`config.mk`:
```
export PLATFORM = ihp-sg13g2
export DESIGN_NAME = rab_inv_walker_flat
export DESIGN_NICKNAME = d
export VERILOG_FILES = /design/src/rtl/rab_inv_walker_if.sv /design/src/rtl/rab_inv_walker.sv /design/src/flat_wrapper.sv
export SDC_FILE = /design/constraint.sdc
export NUM_CORES = 1
export LEC_CHECK = 0
export ABC_AREA = 1
export BUFFER_PORTS_ARGS = -buffer_cell sg13g2_buf_2
export CORE_UTILIZATION = 55
export DETAILED_ROUTE_END_ITERATION = 8
export GPL_TIMING_DRIVEN = 1
export PLACE_DENSITY = 0.94
export SYNTH_ARGS = -nofsm -noshare
export SYNTH_HDL_FRONTEND = slang
export SYNTH_SLANG_ARGS = --single-unit
```
`constraint.sdc`:
```
create_clock -name clk_i -period 4.6 [get_ports clk_i]
set_input_delay 0.92 -clock clk_i [delete_from_list [all_inputs] [get_ports clk_i]]
set_output_delay 0.92 -clock clk_i [all_outputs]
set_load 0.05 [all_outputs]
```
`src/rtl/rab_inv_walker_if.sv`:
```
// Request and L2-table access bundle for the RAB invalidation walker.
// The walker connects through the slave modport; the requester/table side uses master.
interface rab_inv_walker_if #(
   parameter int N_PORTS   = 2,
   parameter int N_SETS    = 32,
   parameter int N_ENTRIES = 32,
   parameter int VA_WIDTH  = 32,
   parameter int PAGE_BITS = 12
);
   localparam int VW = VA_WIDTH - PAGE_BITS;
   localparam int PW = (N_PORTS > 1) ? $clog2(N_PORTS) : 1;
   localparam int SW = (N_SETS > 1) ? $clog2(N_SETS) : 1;
   localparam int EW = (N_ENTRIES > 1) ? $clog2(N_ENTRIES) : 1;
   localparam int CW = $clog2(N_SETS * N_ENTRIES + 1);

   logic                req_valid_i;
   logic                req_ready_o;
   logic [PW-1:0]       req_port_i;
   logic                req_all_i;
   logic [VA_WIDTH-1:0] req_va_start_i;
   logic [VA_WIDTH-1:0] req_va_end_i;
   logic                busy_o;
   logic                done_o;
   logic [CW-1:0]       inv_count_o;
   logic                tbl_rd_en_o;
   logic                tbl_wr_en_o;
   logic [PW-1:0]       tbl_port_o;
   logic [SW-1:0]       tbl_set_o;
   logic [EW-1:0]       tbl_entry_o;
   logic                tbl_gnt_i;
   logic                tbl_rd_valid_i;
   logic [VW-1:0]       tbl_rd_vpn_i;

   modport slave (
      input  req_valid_i, req_port_i, req_all_i, req_va_start_i, req_va_end_i,
      input  tbl_gnt_i, tbl_rd_valid_i, tbl_rd_vpn_i,
      output req_ready_o, busy_o, done_o, inv_count_o,
      output tbl_rd_en_o, tbl_wr_en_o, tbl_port_o, tbl_set_o, tbl_entry_o
   );

   modport master (
      output req_valid_i, req_port_i, req_all_i, req_va_start_i, req_va_end_i,
      output tbl_gnt_i, tbl_rd_valid_i, tbl_rd_vpn_i,
      input  req_ready_o, busy_o, done_o, inv_count_o,
      input  tbl_rd_en_o, tbl_wr_en_o, tbl_port_o, tbl_set_o, tbl_entry_o
   );
endinterface

```
`src/rtl/rab_inv_walker.sv`:
```
// RAB L2 TLB invalidation walker: sweeps every set/entry of one port's table
// and clears the valid bit of entries whose VPN is in range (or all, on flush).
module rab_inv_walker #(
   parameter int N_PORTS   = 2,
   parameter int N_SETS    = 32,
   parameter int N_ENTRIES = 32,
   parameter int VA_WIDTH  = 32,
   parameter int PAGE_BITS = 12
) (
   input  logic            clk_i,
   input  logic            rst_ni,
   rab_inv_walker_if.slave bus
);
   localparam int VW = VA_WIDTH - PAGE_BITS;
   localparam int PW = (N_PORTS > 1) ? $clog2(N_PORTS) : 1;
   localparam int SW = (N_SETS > 1) ? $clog2(N_SETS) : 1;
   localparam int EW = (N_ENTRIES > 1) ? $clog2(N_ENTRIES) : 1;
   localparam int CW = $clog2(N_SETS * N_ENTRIES + 1);

   localparam logic [SW-1:0] LAST_SET   = SW'(N_SETS - 1);
   localparam logic [EW-1:0] LAST_ENTRY = EW'(N_ENTRIES - 1);

   localparam logic [2:0] S_IDLE  = 3'd0;
   localparam logic [2:0] S_READ  = 3'd1;
   localparam logic [2:0] S_CHECK = 3'd2;
   localparam logic [2:0] S_CLEAR = 3'd3;
   localparam logic [2:0] S_DONE  = 3'd4;

   logic [2:0]    r_state;
   logic [PW-1:0] r_port;
   logic          r_all;
   logic [VW-1:0] r_start_vpn;
   logic [VW-1:0] r_end_vpn;
   logic [SW-1:0] r_set;
   logic [EW-1:0] r_entry;
   logic [CW-1:0] r_count;

   logic [VW-1:0] w_req_start_vpn;
   logic [VW-1:0] w_req_end_vpn;
   logic          w_accept;
   logic          w_empty;
   logic          w_in_range;
   logic          w_hit;
   logic [SW-1:0] w_next_set;
   logic [EW-1:0] w_next_entry;
   logic [2:0]    w_adv_state;
   logic          w_unused_offsets;

   assign w_req_start_vpn = bus.req_va_start_i[VA_WIDTH-1:PAGE_BITS];
   assign w_req_end_vpn   = bus.req_va_end_i[VA_WIDTH-1:PAGE_BITS];
   assign w_unused_offsets = ^{bus.req_va_start_i[PAGE_BITS-1:0], bus.req_va_end_i[PAGE_BITS-1:0]};

   assign w_accept   = bus.req_valid_i & (r_state == S_IDLE);
   assign w_empty    = !bus.req_all_i && (w_req_start_vpn > w_req_end_vpn);
   assign w_in_range = (bus.tbl_rd_vpn_i >= r_start_vpn) && (bus.tbl_rd_vpn_i <= r_end_vpn);
   assign w_hit      = bus.tbl_rd_valid_i & (r_all | w_in_range);

   // Address step shared by the no-hit CHECK path and a granted CLEAR.
   // NOTE: every always_comb output gets a default first so no path leaves it unassigned (no latch).
   always_comb begin
      w_next_entry = r_entry + 1'b1;
      w_next_set   = r_set;
      w_adv_state  = S_READ;
      if (r_entry == LAST_ENTRY) begin
         w_next_entry = '0;
         if (r_set == LAST_SET) begin
            w_next_set  = '0;
            w_adv_state = S_DONE;
         end else begin
            w_next_set = r_set + 1'b1;
         end
      end
   end

   // NOTE: sequential state uses non-blocking assignments so every register samples pre-edge values.
   always_ff @(posedge clk_i or negedge rst_ni) begin
      if (!rst_ni) begin
         r_state     <= S_IDLE;
         r_port      <= '0;
         r_all       <= 1'b0;
         r_start_vpn <= '0;
         r_end_vpn   <= '0;
         r_set       <= '0;
         r_entry     <= '0;
         r_count     <= '0;
      end else begin
         case (r_state)
            S_IDLE: begin
               if (w_accept) begin
                  r_port      <= bus.req_port_i;
                  r_all       <= bus.req_all_i;
                  r_start_vpn <= w_req_start_vpn;
                  r_end_vpn   <= w_req_end_vpn;
                  r_set       <= '0;
                  r_entry     <= '0;
                  r_count     <= '0;
                  r_state     <= w_empty ? S_DONE : S_READ;
               end
            end
            S_READ: begin
               if (bus.tbl_gnt_i) r_state <= S_CHECK;
            end
            S_CHECK: begin
               if (w_hit) begin
                  r_state <= S_CLEAR;
               end else begin
                  r_set   <= w_next_set;
                  r_entry <= w_next_entry;
                  r_state <= w_adv_state;
               end
            end
            S_CLEAR: begin
               if (bus.tbl_gnt_i) begin
                  r_count <= r_count + 1'b1;
                  r_set   <= w_next_set;
                  r_entry <= w_next_entry;
                  r_state <= w_adv_state;
               end
            end
            S_DONE:  r_state <= S_IDLE;
            default: r_state <= S_IDLE;
         endcase
      end
   end

   // Strobes decode straight from state so an async reset drops them at once.
   assign bus.req_ready_o = (r_state == S_IDLE);
   assign bus.busy_o      = (r_state == S_READ) || (r_state == S_CHECK) || (r_state == S_CLEAR);
   assign bus.done_o      = (r_state == S_DONE);
   assign bus.tbl_rd_en_o = (r_state == S_READ);
   assign bus.tbl_wr_en_o = (r_state == S_CLEAR);
   assign bus.inv_count_o = r_count;
   assign bus.tbl_port_o  = r_port;
   assign bus.tbl_set_o   = r_set;
   assign bus.tbl_entry_o = r_entry;
endmodule

```
`src/flat_wrapper.sv`:
```
// flat-port wrapper written by rule: the top's interface ports become plain ports
module rab_inv_walker_flat 
#(
   parameter int N_PORTS   = 2,
   parameter int N_SETS    = 32,
   parameter int N_ENTRIES = 32,
   parameter int VA_WIDTH  = 32,
   parameter int PAGE_BITS = 12
)
  (clk_i, rst_ni, bus_req_valid_i, bus_req_port_i, bus_req_all_i, bus_req_va_start_i, bus_req_va_end_i, bus_tbl_gnt_i, bus_tbl_rd_valid_i, bus_tbl_rd_vpn_i, bus_req_ready_o, bus_busy_o, bus_done_o, bus_inv_count_o, bus_tbl_rd_en_o, bus_tbl_wr_en_o, bus_tbl_port_o, bus_tbl_set_o, bus_tbl_entry_o);
  rab_inv_walker_if #(.N_PORTS(N_PORTS), .N_SETS(N_SETS), .N_ENTRIES(N_ENTRIES), .VA_WIDTH(VA_WIDTH), .PAGE_BITS(PAGE_BITS)) bus_i ();
  input  logic clk_i;
  input  logic rst_ni;
  input wire logic [$bits(bus_i.req_valid_i)-1:0] bus_req_valid_i;
  input wire logic [$bits(bus_i.req_port_i)-1:0] bus_req_port_i;
  input wire logic [$bits(bus_i.req_all_i)-1:0] bus_req_all_i;
  input wire logic [$bits(bus_i.req_va_start_i)-1:0] bus_req_va_start_i;
  input wire logic [$bits(bus_i.req_va_end_i)-1:0] bus_req_va_end_i;
  input wire logic [$bits(bus_i.tbl_gnt_i)-1:0] bus_tbl_gnt_i;
  input wire logic [$bits(bus_i.tbl_rd_valid_i)-1:0] bus_tbl_rd_valid_i;
  input wire logic [$bits(bus_i.tbl_rd_vpn_i)-1:0] bus_tbl_rd_vpn_i;
  output wire logic [$bits(bus_i.req_ready_o)-1:0] bus_req_ready_o;
  output wire logic [$bits(bus_i.busy_o)-1:0] bus_busy_o;
  output wire logic [$bits(bus_i.done_o)-1:0] bus_done_o;
  output wire logic [$bits(bus_i.inv_count_o)-1:0] bus_inv_count_o;
  output wire logic [$bits(bus_i.tbl_rd_en_o)-1:0] bus_tbl_rd_en_o;
  output wire logic [$bits(bus_i.tbl_wr_en_o)-1:0] bus_tbl_wr_en_o;
  output wire logic [$bits(bus_i.tbl_port_o)-1:0] bus_tbl_port_o;
  output wire logic [$bits(bus_i.tbl_set_o)-1:0] bus_tbl_set_o;
  output wire logic [$bits(bus_i.tbl_entry_o)-1:0] bus_tbl_entry_o;
  assign bus_i.req_valid_i = bus_req_valid_i;
  assign bus_i.req_port_i = bus_req_port_i;
  assign bus_i.req_all_i = bus_req_all_i;
  assign bus_i.req_va_start_i = bus_req_va_start_i;
  assign bus_i.req_va_end_i = bus_req_va_end_i;
  assign bus_i.tbl_gnt_i = bus_tbl_gnt_i;
  assign bus_i.tbl_rd_valid_i = bus_tbl_rd_valid_i;
  assign bus_i.tbl_rd_vpn_i = bus_tbl_rd_vpn_i;
  assign bus_req_ready_o = bus_i.req_ready_o;
  assign bus_busy_o = bus_i.busy_o;
  assign bus_done_o = bus_i.done_o;
  assign bus_inv_count_o = bus_i.inv_count_o;
  assign bus_tbl_rd_en_o = bus_i.tbl_rd_en_o;
  assign bus_tbl_wr_en_o = bus_i.tbl_wr_en_o;
  assign bus_tbl_port_o = bus_i.tbl_port_o;
  assign bus_tbl_set_o = bus_i.tbl_set_o;
  assign bus_tbl_entry_o = bus_i.tbl_entry_o;
  rab_inv_walker #(.N_PORTS(N_PORTS), .N_SETS(N_SETS), .N_ENTRIES(N_ENTRIES), .VA_WIDTH(VA_WIDTH), .PAGE_BITS(PAGE_BITS)) u_core (.clk_i(clk_i), .rst_ni(rst_ni), .bus(bus_i));
endmodule
```
# Yosys cells after proc, flatten, opt, wreduce, memory -nomap -nowiden
# Cells that the tools add are included.
[classes]
addsub = 3
n_mul = 0
n_div = 0
n_lt_le_gt_ge = 3
eq_ne = 10
shifts = 0
n_mux = 21
bitwise_logic = 3
n_reduce_logical = 12
[ops]
columns = ["operator", "count"]
rows = [
  ["two-way mux 5 bit", 8],
  ["case mux 5 bit (3 select lines)", 2],
  ["two-way mux 11 bit", 2],
  ["case mux 11 bit (2 select lines)", 1],
  ["two-way mux 3 bit", 7],
  ["greater-or-equal comparator 20 bit", 1],
  ["greater-than comparator 20 bit", 1],
  ["less-or-equal comparator 20 bit", 1],
  ["case mux 3 bit (4 select lines)", 1],
  ["adder 11 x 1 -> 11 bit, second input constant", 1],
  ["adder 5 x 1 -> 5 bit, second input constant", 2],
  ["== test 5 bit, second input constant", 2],
  ["== test 3 x 2 -> 1 bit, second input constant", 2],
  ["inequality test 2 bit, second input constant", 3],
  ["AND reduction 3 bit", 2],
  ["AND reduction 4 bit", 1],
  ["== test 3 x 1 -> 1 bit, second input constant", 1],
  ["== test 3 bit, second input constant", 1],
  ["zero test 3 bit", 1],
  ["nonzero test 3 bit", 1],
  ["bitwise AND 1 bit", 2],
  ["logical AND 1 bit", 2],
  ["logical OR 1 bit", 2],
  ["inequality test 2 x 1 -> 1 bit, second input constant", 1],
  ["4 further kinds", 4],
]
[word_totals]
reg_bits = 66
latch_bits = 0
mem_bits_rw = 0
romBits = 0
inputBits = 91
output_inout_bits = 27
elab_cells = 60
n_memories = 0

# Depth between registers and ports, before layout
# Gate-level depths: netlist (run 1).
[depth]
depth_word = 6
mapped_depth = 25

# Worst setup path before layout (run 1)
# Ideal clock, no wire load.
[synth_path]
kind = "input to register"
start = "in bus_req_valid_i"
end = "reg u_core.r_count[10] (netlist: u_core.bus.inv_count_o[10])"
arrival_ps = 2072
slack_ps = 2402
path_stages = 20
path_cell_list = "inv_1 a22oi_1 o21ai_1 inv_2 nand3_1 inv_2 nand2_2 inv_4 nand2_2 inv_4 nand2_2 inv_4 nand2_2 nor2b_2 nand2_2 nor2b_2 nand2_2 inv_2 nor2_2 nor3_2"
[synth_between]
elab_chain_cells = 3
[synth_lines]
columns = ["element", "line_no", "text"]
rows = [
  ["start, declared", "flat_wrapper.sv:14", "input wire logic [$bits(bus_i.req_valid_i)-1:0] bus_req_valid_i;"],
  ["bitwise AND 1 bit", "rab_inv_walker.sv:53", "assign w_accept = bus.req_valid_i & (r_state == S_IDLE);"],
  ["inequality test 2 x 1 -> 1 bit (no line)", "-", ""],
  ["AND reduction 3 bit (no line)", "-", ""],
  ["end signal, assigned", "rab_inv_walker.sv:114", "r_count <= r_count + 1'b1;"],
  ["end, declared", "rab_inv_walker.sv:36", "logic [CW-1:0] r_count;"],
]
# Every way passes these cells.
# A chain may end at the register's enable or synchronous reset.

# Final worst setup path (run 1)
[layout_path]
start = "in bus_tbl_rd_vpn_i[15]"
end = "reg u_core.r_entry[1] (netlist: u_core.bus.tbl_entry_o[1])"
[layout_between]
elab_chain_cells = 6
elab_cells_between_ends = 7
[layout_lines]
columns = ["element", "line_no", "text"]
rows = [
  ["start, declared", "flat_wrapper.sv:21", "input wire logic [$bits(bus_i.tbl_rd_vpn_i)-1:0] bus_tbl_rd_vpn_i;"],
  ["greater-or-equal comparator 20 bit or less-or-equal comparator 20 bit (tied branches)", "rab_inv_walker.sv:55", "assign w_in_range = (bus.tbl_rd_vpn_i >= r_start_vpn) && (bus.tbl_rd_vpn_i <= r_end_vpn);"],
  ["logical AND 1 bit *", "rab_inv_walker.sv:55", ""],
  ["OR 1 bit *", "rab_inv_walker.sv:56", "assign w_hit = bus.tbl_rd_valid_i & (r_all | w_in_range);"],
  ["bitwise AND 1 bit *", "rab_inv_walker.sv:56", ""],
  ["inequality test 2 bit (no line) *", "-", ""],
  ["AND reduction 4 bit (no line) *", "-", ""],
  ["end signal, assigned", "rab_inv_walker.sv:108", "r_entry <= w_next_entry;"],
  ["end signal, assigned", "rab_inv_walker.sv:116", "r_entry <= w_next_entry;"],
  ["end, declared", "rab_inv_walker.sv:35", "logic [EW-1:0] r_entry;"],
]
# Mark *: on every way between the ends. The rest lies on a longest branch, timed or not.

==> summary by stage, run 1 <==
Floorplan
The area enclosed by the die boundary is 22,400 um^2. During tapcell insertion the tool placed 0 well taps. The die boundary height is 150 um. The count of standard-cell rows is 29. For this design the top-level I/O count stands at 118. The effective utilization at floorplan is 0.576. The horizontal extent of the die is 150 um. The placeable core region is 12,500 um^2.

Timing
The fmax is 0.412 GHz. Measured against its own limit, the worst slew margin works out to 0.895. The number of slew-limit violations in the final report was 0. The post-layout minimum cycle time is 2.43 ns. The final setup violation count is 0. Dividing the final minimum period by the clock period gives 0.528. The hold violation total from the final report was 0.

The number of max-fanout violations in the final report is 1. The maximum clock skew at final layout is 0.00429 ns. At the pin with the least slew margin, the transition time is 0.262 ns.

Setup repair after global routing left no endpoint under its margin. After routing, the total negative slack on setup checks comes to 0 ns.

Power and ir drop
The share of total power consumed by net switching is 0.303. The internal power component is 1.60 mW. In this run the power spent charging and discharging nets is 694 uW. The relative contribution of combinational cells to total power is 0.302. The largest vdd supply drop is 3640 uV. The share of total power dissipated in sequential elements is 0.506. The share of total power dissipated in the clock network is 0.192. Summed over all cells, the static leakage comes to 300 nW. Power spread over the standard cell area amounts to 266 nW/um^2.

Route
The average vias per placed instance is 5.87. After detailed routing, the average wire length per cell comes to 21.2 um. The first TritonRoute pass finished after 4 iterations. The remaining antenna violation count is 0. The total routed wirelength is 14,700 um. The post-route DRC violation count is 0. The total via count in the routed design is 4,070. The violation count after the first detailed-routing iteration is 317.

Place
The post-place instance area is 8130 um^2. In this run the tool buffered the top-level ports with 93 buffer cells. Detailed placement ended at an HPWL of 11,800 um. The routability-driven placement congestion ratio is 0.513.

Synth
Sorting the synthesized cells by area gives the leading types as dfrbpq_1 45%, nand2_1 11%, o21ai_1 7.8%. The number of nets handed over by synthesis was 647. The flip-flop and latch count after synthesis is 66. The most used flip-flop cell after synthesis is dfrbpq_1. The post-synthesis cell type with the largest combined area is dfrbpq_1. For this run, the number of Yosys warnings is 1. For this run, the register share of the synthesized area comes to 0.448. Synthesis produced a netlist whose cell count is 556.

The average instance area after synthesis is 13.0 um^2. The mapped netlist covers 7210 um^2. The share of synthesized area in the top cell type comes to 0.448. Synthesis instantiated 31 different standard cells from the library.

Worst setup path
The startpoint type of the worst setup path is an input port. On the worst path, the slowest cell contributes a delay of 0.16 ns. On the critical path, the stage with the largest delay is an instance of nor3_1. The signal on the critical path passes through buf_2 > nor2_1 > nor3_1 > nand4_1 > nor2_1 > nand2_1 > nand2_1 > nand2_1 > a21oi_1 > o21ai_1 > nand2_1 > nand2_1 > nand3_1 > buf_1 > nand2_1 > buf_1 > o21ai_1. Measured in cells, the most critical reg-to-reg path has a length of 17.

The worst setup path is captured at a flip-flop. The destination of the worst register-to-register timing path is u_core.bus.tbl_entry_o[1]. The data arrival time of the critical path is 2.63 ns. The peak fanout along the critical path is 7.

The reg-to-reg critical path startpoint is u_core.r_end_vpn[15]. The worst path buffer plus inverter count is 3. The start-to-end type of the worst setup path is in2reg. The data required time at the worst endpoint is 4.80 ns. For flop-to-flop paths, the worst setup slack is 2.60 ns. Grouping stages by cell kind, the critical path spends the most delay in simple AND/OR/NAND/NOR gates. By instance count, the cell type seen most on the critical path is nand2_1.

CTS
The number of gates given a new drive strength after cts is 0. The clock tree synthesis step divided the H-tree into 4 levels. The number of CTS-inserted buffers is 17.

The clock sink count is 66. The tree is rooted in a buf_4. The latest clock arrival within the worst-skew pair is 0.33 ns.

The longest clock path from root to sink contains 2 buffers. The clock tree from TritonCTS is built. Clock-pin slew was measured on the worst setup and hold paths at 0.03 ns. The post-CTS setup repair buffer count is 0. The number of hold buffers added after CTS is 0.

Cells and area
The post-layout utilization of the core is 0.687. After the last flow step, the layout net total stands at 772. Compared with the post-synthesis result, the final layout area differs by 19.2%. After routing the design area is 8600 um^2. The diode insertion count for antenna repair is 0. The layout cell share with drive strength beyond 1 is 0.190.

Global route
Entering global routing, the biggest net connects 17 pins. The global route total overflow is 0. The first global-routing pass estimated 23,500 um of wire. The number of global-route vias before repair is 3,881. The number of antenna violations at the first check in global routing is 0. In the global route stage, overall resource usage came out at 0.0922.

Min path
The tightest min-delay check is of the reg2reg type. The path with the worst hold slack has its endpoint at u_core.bus.tbl_entry_o[2]. The hold path startpoint is u_core.bus.tbl_entry_o[2].

The depth of the worst hold-timing path is 2.

Status
The run finished, with violations left. The checks that failed: max-fanout violations.

Job
The max-capacitance violation count is 0.
-- worst max path at each step --
stage                          from                          to  slack, ns  cells after the start
2_1_floorplan       bus_req_valid_i  u_core.bus.inv_count_o[10]       2.40                     20
3_3_place_gp   bus_tbl_rd_vpn_i[15]   u_core.bus.tbl_entry_o[2]       1.96                     17
3_5_place_dp   bus_tbl_rd_vpn_i[15]   u_core.bus.tbl_entry_o[1]       1.89                     17
4_1_cts        bus_tbl_rd_vpn_i[15]   u_core.bus.tbl_entry_o[1]       2.23                     17
5_1_grt        bus_tbl_rd_vpn_i[15]   u_core.bus.tbl_entry_o[1]       1.95                     17
6_report       bus_tbl_rd_vpn_i[15]   u_core.bus.tbl_entry_o[1]       2.17                     17
-- stage by stage --
stage          setup WS, ns  cells  hold WS [ns]  power, mW
3_5_place_dp           1.89    662         0.291       1.84
5_1_grt                1.95    693         0.324       2.42
3_3_place_gp           1.96    662         0.287       1.81
6_report               2.17    693         0.301       2.29
2_1_floorplan          2.40    556         0.279       1.65
4_1_cts                2.23    693         0.300       2.29
-- synthesized netlist by cell type, types with 5 or more instances --
| cell | instances |
|---|---|
| inv_1 | 95 |
| nand2b_1 | 14 |
| nand2_2 | 6 |
| a22oi_1 | 25 |
| nor2_1 | 49 |
| a21oi_1 | 16 |
| nand3_1 | 12 |
| nand2_1 | 113 |
| inv_4 | 5 |
| dfrbpq_1 | 66 |
| nor3_1 | 24 |
| o21ai_1 | 62 |
| buf_1 | 11 |
| nand4_1 | 10 |
| nor2b_1 | 16 |
-- worst min-delay path: stages (launching register included) --
cell and delay [ns]:
dfrbpq_1 0.19, nand2_1 0.04, o21ai_1 0.04
-- power groups by stage --
stage	clock network (mW)	logic [mW]	registers, mW
after global routing	0.473	0.772	1.17
final	0.441	0.691	1.16
after detailed placement	0	0.679	1.16
after CTS	0.444	0.687	1.16
after global placement	0	0.651	1.16
after floorplan	0	0.442	1.21
-- placed cells by master, fill, tap and decap left out, drive strengths merged --
| master | synthesis | final |
|---|---|---|
| nor4 | 4 | 4 |
| nand4 | 10 | 10 |
| a22oi | 25 | 25 |
| buf | 13 | 136 |
| nand2 | 119 | 119 |
| and2 | 1 | 1 |
| nor2 | 53 | 53 |
| and3 | 1 | 1 |
| nand3b | 1 | 1 |
| or2 | 1 | 1 |
| xor2 | 1 | 1 |
| nand3 | 12 | 12 |
| a21o | 2 | 2 |
| xnor2 | 1 | 1 |
| nor3 | 25 | 25 |
| mux2 | 3 | 3 |
| a21oi | 16 | 16 |
| dfrbpq | 66 | 66 |
| o21ai | 62 | 62 |
| a221oi | 4 | 4 |
| nand2b | 14 | 14 |
| nor2b | 18 | 18 |
| inv | 104 | 118 |
-- registers in the layout, summed over array words and instances, names as in the netlist --
name                    flops
u_core.bus.tbl_set_o        5
u_core.r_state              3
u_core.bus.inv_count_o     11
u_core.bus.tbl_port_o       1
u_core.r_end_vpn           20
u_core.r_all                1
u_core.r_start_vpn         20
u_core.bus.tbl_entry_o      5
-- final cells by class --
| class | instances | area (um^2) |
|---|---|---|
| Clock inverter | 14 | 76.2 |
| Timing Repair Buffer | 119 | 1030 |
| Sequential cell | 66 | 3230 |
| Multi-Input combinational cell | 373 | 3270 |
| Clock buffer | 17 | 392 |
| Fill cell | 592 | 3920 |
| Inverter | 104 | 601 |
-- metal layers --
metal,wire (um),track usage
Metal5,0,0
Metal4,816,0.00391
Metal3,5770,0.129
Metal2,8130,0.251
-- cells by family (layout without fill, tap and decap cells) --
group / after synthesis / in the layout / share of synthesized area
simple gates: 259 / 259 / 0.294
buf+inv: 117 / 254 / 0.0989
compound gates: 109 / 109 / 0.147
flops: 66 / 66 / 0.448
mux: 3 / 3 / 0.00755
xor+xnor: 2 / 2 / 0.00402
(Power assumes the default switching activity.)
==> run 2: changes to the inputs <==
CORE_UTILIZATION = 49   (was 55)
PLACE_DENSITY = 0.89   (was 0.94)
clock period = 2.1 ns   (was 4.6 ns; I/O delays follow)
==> run 2 against run 1 <==
Net effect:
- the run still ends with max-fanout violations unresolved
- core utilization shrank 7.6 points
- non-clock buffer count grew 6
- worst hold slack lost 0.040 ns
- critical path depth grew 4
- count of clock-buffer cells in the layout is the same
- total power grew 120%
- sequential power grew 120%
- routed wire length grew 3.9%
- largest power group unchanged
- final area grew 0.65%
==> summary by stage, run 2 (synthesis results as in run 1) <==
Route
The post-route DRC violation count is 0. Wire segments on Metal4 add up to 868 um in the final route. The total routed wirelength is 15,300 um.

Across all layers, the routed design uses 4,024 vias. The total iterations of the first detailed-routing run is 5. Wire segments on Metal3 add up to 6330 um in the final route. After detailed routing, the number of vias per cell comes to 5.76. The detailed router put a total of 8090 um of wire on Metal2. The first routing iteration left 220 violations.

After detailed routing, the average wire length per cell comes to 21.9 um. The detail route stage leaves a number of antenna-violating nets equal to 0.

Power and ir drop
Of the total power, the clock network draws 0.193. The share of total power consumed by net switching is 0.302. Summed over all cells, the static leakage comes to 384 nW.

VDD sags by at most 13,600 uV. The sequential cell fraction of total power is 0.503. The total power density per cell area is 581 nW/um^2. The share of total power dissipated in combinational logic is 0.304.

The internal power component is 3.51 mW. The switching power is 1.52 mW.

Global route
For this run, global-route usage on Metal4 was measured as 0.00373. The global-route wire length before repair is 24,400 um. The largest net degree at the start of global routing is 17. In the global route stage, overall resource usage came out at 0.0867. The most heavily used metal layer in global routing is Metal2. The total overflow left after global routing is 0. For this run, global-route usage on Metal2 was measured as 0.228. The number of global-route vias before repair came to 3,963. The number of antenna violations at the first check in global routing is 0. In the global route stage, Metal3 resource usage came out at 0.127.

CTS
The root cell of the clock tree is buf_4. The clock net in this run drives a total of 66 sinks. The number of gates given a new drive strength after cts is 0. The clock tree from TritonCTS is built. The clock transition time at the flip-flop clock pins of the worst setup and hold paths is 0.04 ns.

The post-CTS setup repair buffer count is 0. The H-tree generated during clock tree synthesis spans 4 levels. The largest buffer count on any clock path is 2. After clock tree synthesis, the flow added hold-fix buffers numbering 0. The number of CTS-inserted buffers is 17. Clock latency on the worst-skew pair, taken at its later pin, is 0.33 ns.

Floorplan
The horizontal extent of the die is 156 um. The number of top-level pins is 118. The die is 156 um tall.

The placeable core region is 14,200 um^2. The count of standard-cell rows is 31. The effective utilization at floorplan is 0.509. The area enclosed by the die boundary is 24,400 um^2. The tapcell count is 0.

Worst setup path
The destination of the worst register-to-register timing path is u_core.bus.inv_count_o[10]. Data on the critical path arrives at its endpoint at 2.05 ns. The kind of end point of the critical path is a flip-flop. For this run, the slowest stage of the critical path takes 0.25 ns. The slowest stage of the critical path is the dfrbpq_1 cell. The signal on the critical path passes through nor2_2 > nand2_1 > inv_2 > a22oi_1 > o21ai_1 > inv_2 > nand3_1 > inv_2 > nand2_2 > inv_4 > nand2_2 > inv_4 > nand2_2 > inv_4 > nand2_2 > nor2b_2 > nand2_2 > nor2b_2 > nand2_2 > nor2b_1 > nor3_2. The number of cells traversed by the worst register-to-register path is 21. In this run the critical register-to-register path is launched from u_core.r_state[1]. The cell that appears most often on the critical path is nand2_2. The most critical setup path has its endpoint at u_core.bus.inv_count_o[10]. By startpoint and endpoint, the worst setup path is classified as reg2reg. The critical path starts at u_core.r_state[1]. The worst setup slack for register-to-register paths is 0.26 ns. The peak fanout along the critical path is 5. The startpoint type of the worst setup path is a flip-flop. Data on the critical path is required at its endpoint by 2.31 ns.

Status
The flow ran to the end, but the final reports show violations. The checks that failed: max-fanout violations.

Timing
Setup repair after global routing left no endpoint under its margin. The share of the clock period used by the worst path is 0.875. After routing, the total negative slack on setup checks comes to 0 ns.

The maximum clock skew at final layout is 0.00412 ns. The hold violation total from the final report was 0. Setup violations remaining at the end of the flow were counted as 0.

The post-layout minimum cycle time is 1.84 ns. The number of slew-limit violations in the final report was 0. For this run, the top clock speed supported by timing is 0.544 GHz. The number of max-fanout violations in the final report was 1. At the pin with the least slew margin, the transition time is 0.410 ns. In this run the tightest slew margin relative to its limit is 0.836.

Place
The wire-length estimate of the detail-placed layout is 12,500 um. The routability-driven placement congestion ratio is 0.538. Port buffering added 93 buffers.

Cells and area
The post-layout utilization of the core is 0.611. The area growth from synthesis to layout is 20.0%. Leaving out fill and tap cells, the most frequent cells in the layout are 113 x nand2_1, 109 x inv_1, 96 x buf_2.

The number of nets at the end of the flow is 778. Leaving out fill and tap cells, the most frequent cell in the layout is nand2_1. The layout cell share with drive strength beyond 1 is 0.195.

The number of antenna diodes in the final layout is 0.

Min path
The path class of the tightest hold or removal check is in2reg.

Job
Across the run, the number of max-cap violations was 0.
run 2: how the worst min path moves through the flow:
stage | from | end | slack [ns] | depth (start not counted)
3_5_place_dp | u_core.r_all | u_core.r_all | 0.29 | 2
4_1_cts | bus_req_va_start_i[17] | u_core.r_start_vpn[5] | 0.25 | 3
5_1_grt | bus_req_va_start_i[12] | u_core.r_start_vpn[0] | 0.24 | 3
6_report | bus_req_va_start_i[17] | u_core.r_start_vpn[5] | 0.26 | 3
3_3_place_gp | u_core.bus.tbl_entry_o[2] | u_core.bus.tbl_entry_o[2] | 0.29 | 2
2_1_floorplan | u_core.r_start_vpn[0] | u_core.r_start_vpn[0] | 0.28 | 2
run 2: final cells by class:
| type | count | area (um^2) |
|---|---|---|
| Sequential cell | 66 | 3230 |
| Inverter | 104 | 601 |
| Fill cell | 806 | 5520 |
| Multi-Input combinational cell | 373 | 3270 |
| Timing Repair Buffer | 125 | 1090 |
| Clock inverter | 14 | 76.2 |
| Clock buffer | 17 | 392 |
run 2: power by group through the flow:
stage	registers [mW]	clock network (mW)	logic, mW
2_1_floorplan	2.64	0	0.967
3_3_place_gp	2.53	0	1.45
3_5_place_dp	2.55	0	1.51
4_1_cts	2.53	0.988	1.52
5_1_grt	2.57	1.04	1.70
6_report	2.53	0.971	1.53
run 2: worst max-delay path: cells and delay by family, from the launching register on:
kind / cells / cell delay, ns
compound gates: 2 / 0.25
flops: 1 / 0.25
simple gates: 13 / 0.93
buf+inv: 6 / 0.30
run 2: stage by stage:
step / instance area [um^2] / hold WS (ns) / setup slack [ns] / power [mW] / std cells
after CTS: 8660 / 0.245 / 0.283 / 5.04 / 699
after global placement: 8190 / 0.289 / 0.128 / 3.98 / 668
after floorplan: 7210 / 0.279 / 0.295 / 3.61 / 556
after detailed placement: 8190 / 0.292 / 0.0534 / 4.06 / 668
final: 8660 / 0.261 / 0.262 / 5.03 / 699
after global routing: 8660 / 0.235 / 0.0636 / 5.31 / 699
run 2: layer usage:
metal	part of all wire	vias to the layer above
Metal4	0.057	2
Metal2	0.53	1766
Metal1	-	2109
Metal5	0.00033	-
Metal3	0.41	147
==> run 3: changes to the inputs <==
CORE_UTILIZATION = 40   (was 49)
GPL_ROUTABILITY_DRIVEN = 0   (was not set)
PLACE_DENSITY = 0.77   (was 0.89)
==> run 3 against run 2 <==
Net effect:
- the run still ends with max-fanout violations unresolved
- non-clock buffer count is 1 lower
- routed wire length decreased by 1.7%
- total power is 0.13% higher
- clock skew up 0.0039 ns
==> summary by stage, run 3 (synthesis results as in run 1) <==
CTS
The post-CTS setup repair buffer count is 0. In this run the clock root is driven by a buf_4. The number of gates given a new drive strength after cts is 0. The clock tree from TritonCTS is built. Counting along the longest clock path gives a buffer depth of 2. The clock transition time at the flip-flop clock pins of the worst setup and hold paths is 0.03 ns. Clock tree synthesis inserted a total of 17 buffers. The latest clock arrival within the worst-skew pair is 0.33 ns. The number of hold buffers added after CTS is 0.

The maximum level of the CTS H-tree is 4. The clock sink count is 66.

Floorplan
The number of top-level pins is 118. The die boundary height is 169 um. The tapcell count is 0. The effective utilization at floorplan is 0.407. The initialized floorplan defines 35 standard-cell rows. The die covers 28,700 um^2. The core region is 17,700 um^2. Measured along the x axis, the die boundary spans 169 um.

Global route
The global route total overflow is 0. The number of antenna violations at the first check in global routing came to 0. Entering global routing, the biggest net connects 17 pins. The number of global-route vias before repair is 3,949. The first global-routing pass estimated 24,400 um of wire. The global-route total usage across every layer is 0.0744.

Worst setup path
At the worst endpoint, the required time is 2.31 ns. Walking the worst path, the cells encountered are nor2_2 > nand2_1 > inv_2 > a22oi_1 > o21ai_1 > inv_2 > nand3_1 > inv_2 > nand2_2 > inv_4 > nand2_2 > inv_4 > nand2_2 > inv_4 > nand2_2 > nor2b_2 > nand2_2 > nor2b_2 > nand2_2 > inv_2 > nor2_2 > nor3_2. The startpoint type of the worst setup path is a flip-flop. The largest individual stage delay along the critical path comes from the cell dfrbpq_1. The largest stage delay on the critical path is 0.25 ns. Counting stages on the worst path, the most repeated cell is nand2_2. The worst setup path is of the reg2reg kind. The worst path buffer plus inverter count is 7.

The data arrival time of the critical path is 2.05 ns. In this design, the largest share of critical-path delay is due to simple AND/OR/NAND/NOR gates. The worst setup path is captured at a flip-flop. In this run the worst path has a maximum fanout of 5.

Route
Detailed routing inserted a total of 3,902 vias. The remaining antenna violation count is 0. Dividing the detail-routed via count by the number of cells gives 5.59. The sum of Metal3 wire segment lengths after detailed routing is 6320 um.

The routed length on Metal4 is 389 um. The highest routed metal layer is Metal5. For this run, the detailed router's first-pass iteration total came to 5. The total routed wirelength is 15,000 um.

The violation count after the first detailed-routing iteration is 207. The post-route DRC violation count is 0. The routed length per instance is 21.5 um. For this block, wires on Metal2 add up to 8320 um.

Cells and area
The layout cell share with drive strength beyond 1 is 0.192. Leaving out fill and tap cells, the most frequent cell in the layout is nand2_1. Counting the fill cells in the layout gives 1,098. Registers take 3230 um^2.

Leaving out fill and tap cells, the most frequent cells in the layout are 113 x nand2_1, 109 x inv_1, 94 x buf_2. The area growth from synthesis to layout is 19.9%. In the final design database the tool counted 777 nets. Summing all non-filler instances in the final layout gives an area of 8650 um^2. 0 antenna diodes ended up in the layout. In the final layout, the multi-input gates occupy 3270 um^2.

Timing
The number of max-fanout violations in the final report is 1. The fmax is 0.543 GHz. The hold violation total from the final report came to 0. Setup violations remaining at the end of the flow were counted as 0. The transition time of the tightest slew-check pin is 0.288 ns. Of the available clock period, the critical path in the final layout requires 0.876.

The number of slew-limit violations in the final report is 0. The post-layout minimum cycle time is 1.84 ns. The worst hold slack is 0.258 ns. The maximum clock skew at final layout is 0.00797 ns. The post-route setup TNS is 0 ns. Setup repair after global routing left no endpoint under its margin. The worst pin sits at a relative slew slack of 0.885.

Status
The final reports fail on max-fanout violations. The flow ran to the end, but the final reports show violations.

Min path
The tightest min-delay check is of the in2reg type.

Place
The post-place instance area is 8180 um^2. Buffers placed on the I/O ports in this run total 93. Detailed placement finished with a half-perimeter wire length of 12,300 um.

Power and ir drop
The largest vdd supply drop is 8830 uV. The analysis attributes to cell leakage a power of 604 nW. In this run the power density over the cells is 582 nW/um^2.

Job
The max-capacitance violation count is 0.
[run 3: cell types whose count changed in the layout (fill, tap and decap cells not counted)]
cell,before,now
buf_1,28,29
buf_2,96,94
[run 3: path summary, 6_finish.rpt]
kind                                      startpoint                          to  slack (ns)  cells past startpoint
max in group asynchronous                     rst_ni        u_core.r_end_vpn[10]        1.23                      3
setup / recovery                   u_core.r_state[1]  u_core.bus.inv_count_o[10]        0.26                     22
hold reg to reg            u_core.bus.tbl_entry_o[2]   u_core.bus.tbl_entry_o[2]        0.30                      2
hold / removal                bus_req_va_start_i[17]       u_core.r_start_vpn[5]        0.26                      3
min in group asynchronous                     rst_ni       u_core.r_start_vpn[5]        0.32                      1
setup reg to reg                   u_core.r_state[1]  u_core.bus.inv_count_o[10]        0.26                     22
[run 3: cell type report]
class / instances / share of cell area
multi-input cells: 373 / 0.378
flip-flops and latches: 66 / 0.374
repair buffers: 124 / 0.125
inverters: 104 / 0.0695
clock buffers: 17 / 0.0453
clock inverters: 14 / 0.00881
[run 3: layer usage]
| metal | vias to the layer above | global-route usage |
|---|---|---|
| Metal1 | 2115 | - |
| Metal2 | 1694 | 0.198 |
| Metal3 | 91 | 0.109 |
| Metal4 | 2 | 0.000637 |
| Metal5 | - | 0 |
[run 3: worst register-to-register path: cells and delay by family, from the launching register on]
family                 cells  stage delay (ns)
AND/OR/NAND/NOR           13             0.87
buffers and inverters      7             0.34
AO/OA/AOI/OAI              2             0.26
flip-flops                 1             0.25
[run 3: where the power goes]
part	total (mW)	internal [mW]	switching [mW]
Clock	0.984	0.594	0.390
Combinational	1.51	0.543	0.970
Sequential	2.54	2.37	0.164
[run 3: metrics by stage]
step	power, mW	setup slack (ns)	cells	utilization
6_report	5.03	0.260	698	0.488
5_1_grt	5.34	0.0248	698	0.488
4_1_cts	5.06	0.270	698	0.488
3_5_place_dp	4.06	0.0839	667	0.462
3_3_place_gp	3.99	0.117	667	0.462
2_1_floorplan	3.61	0.295	556	-
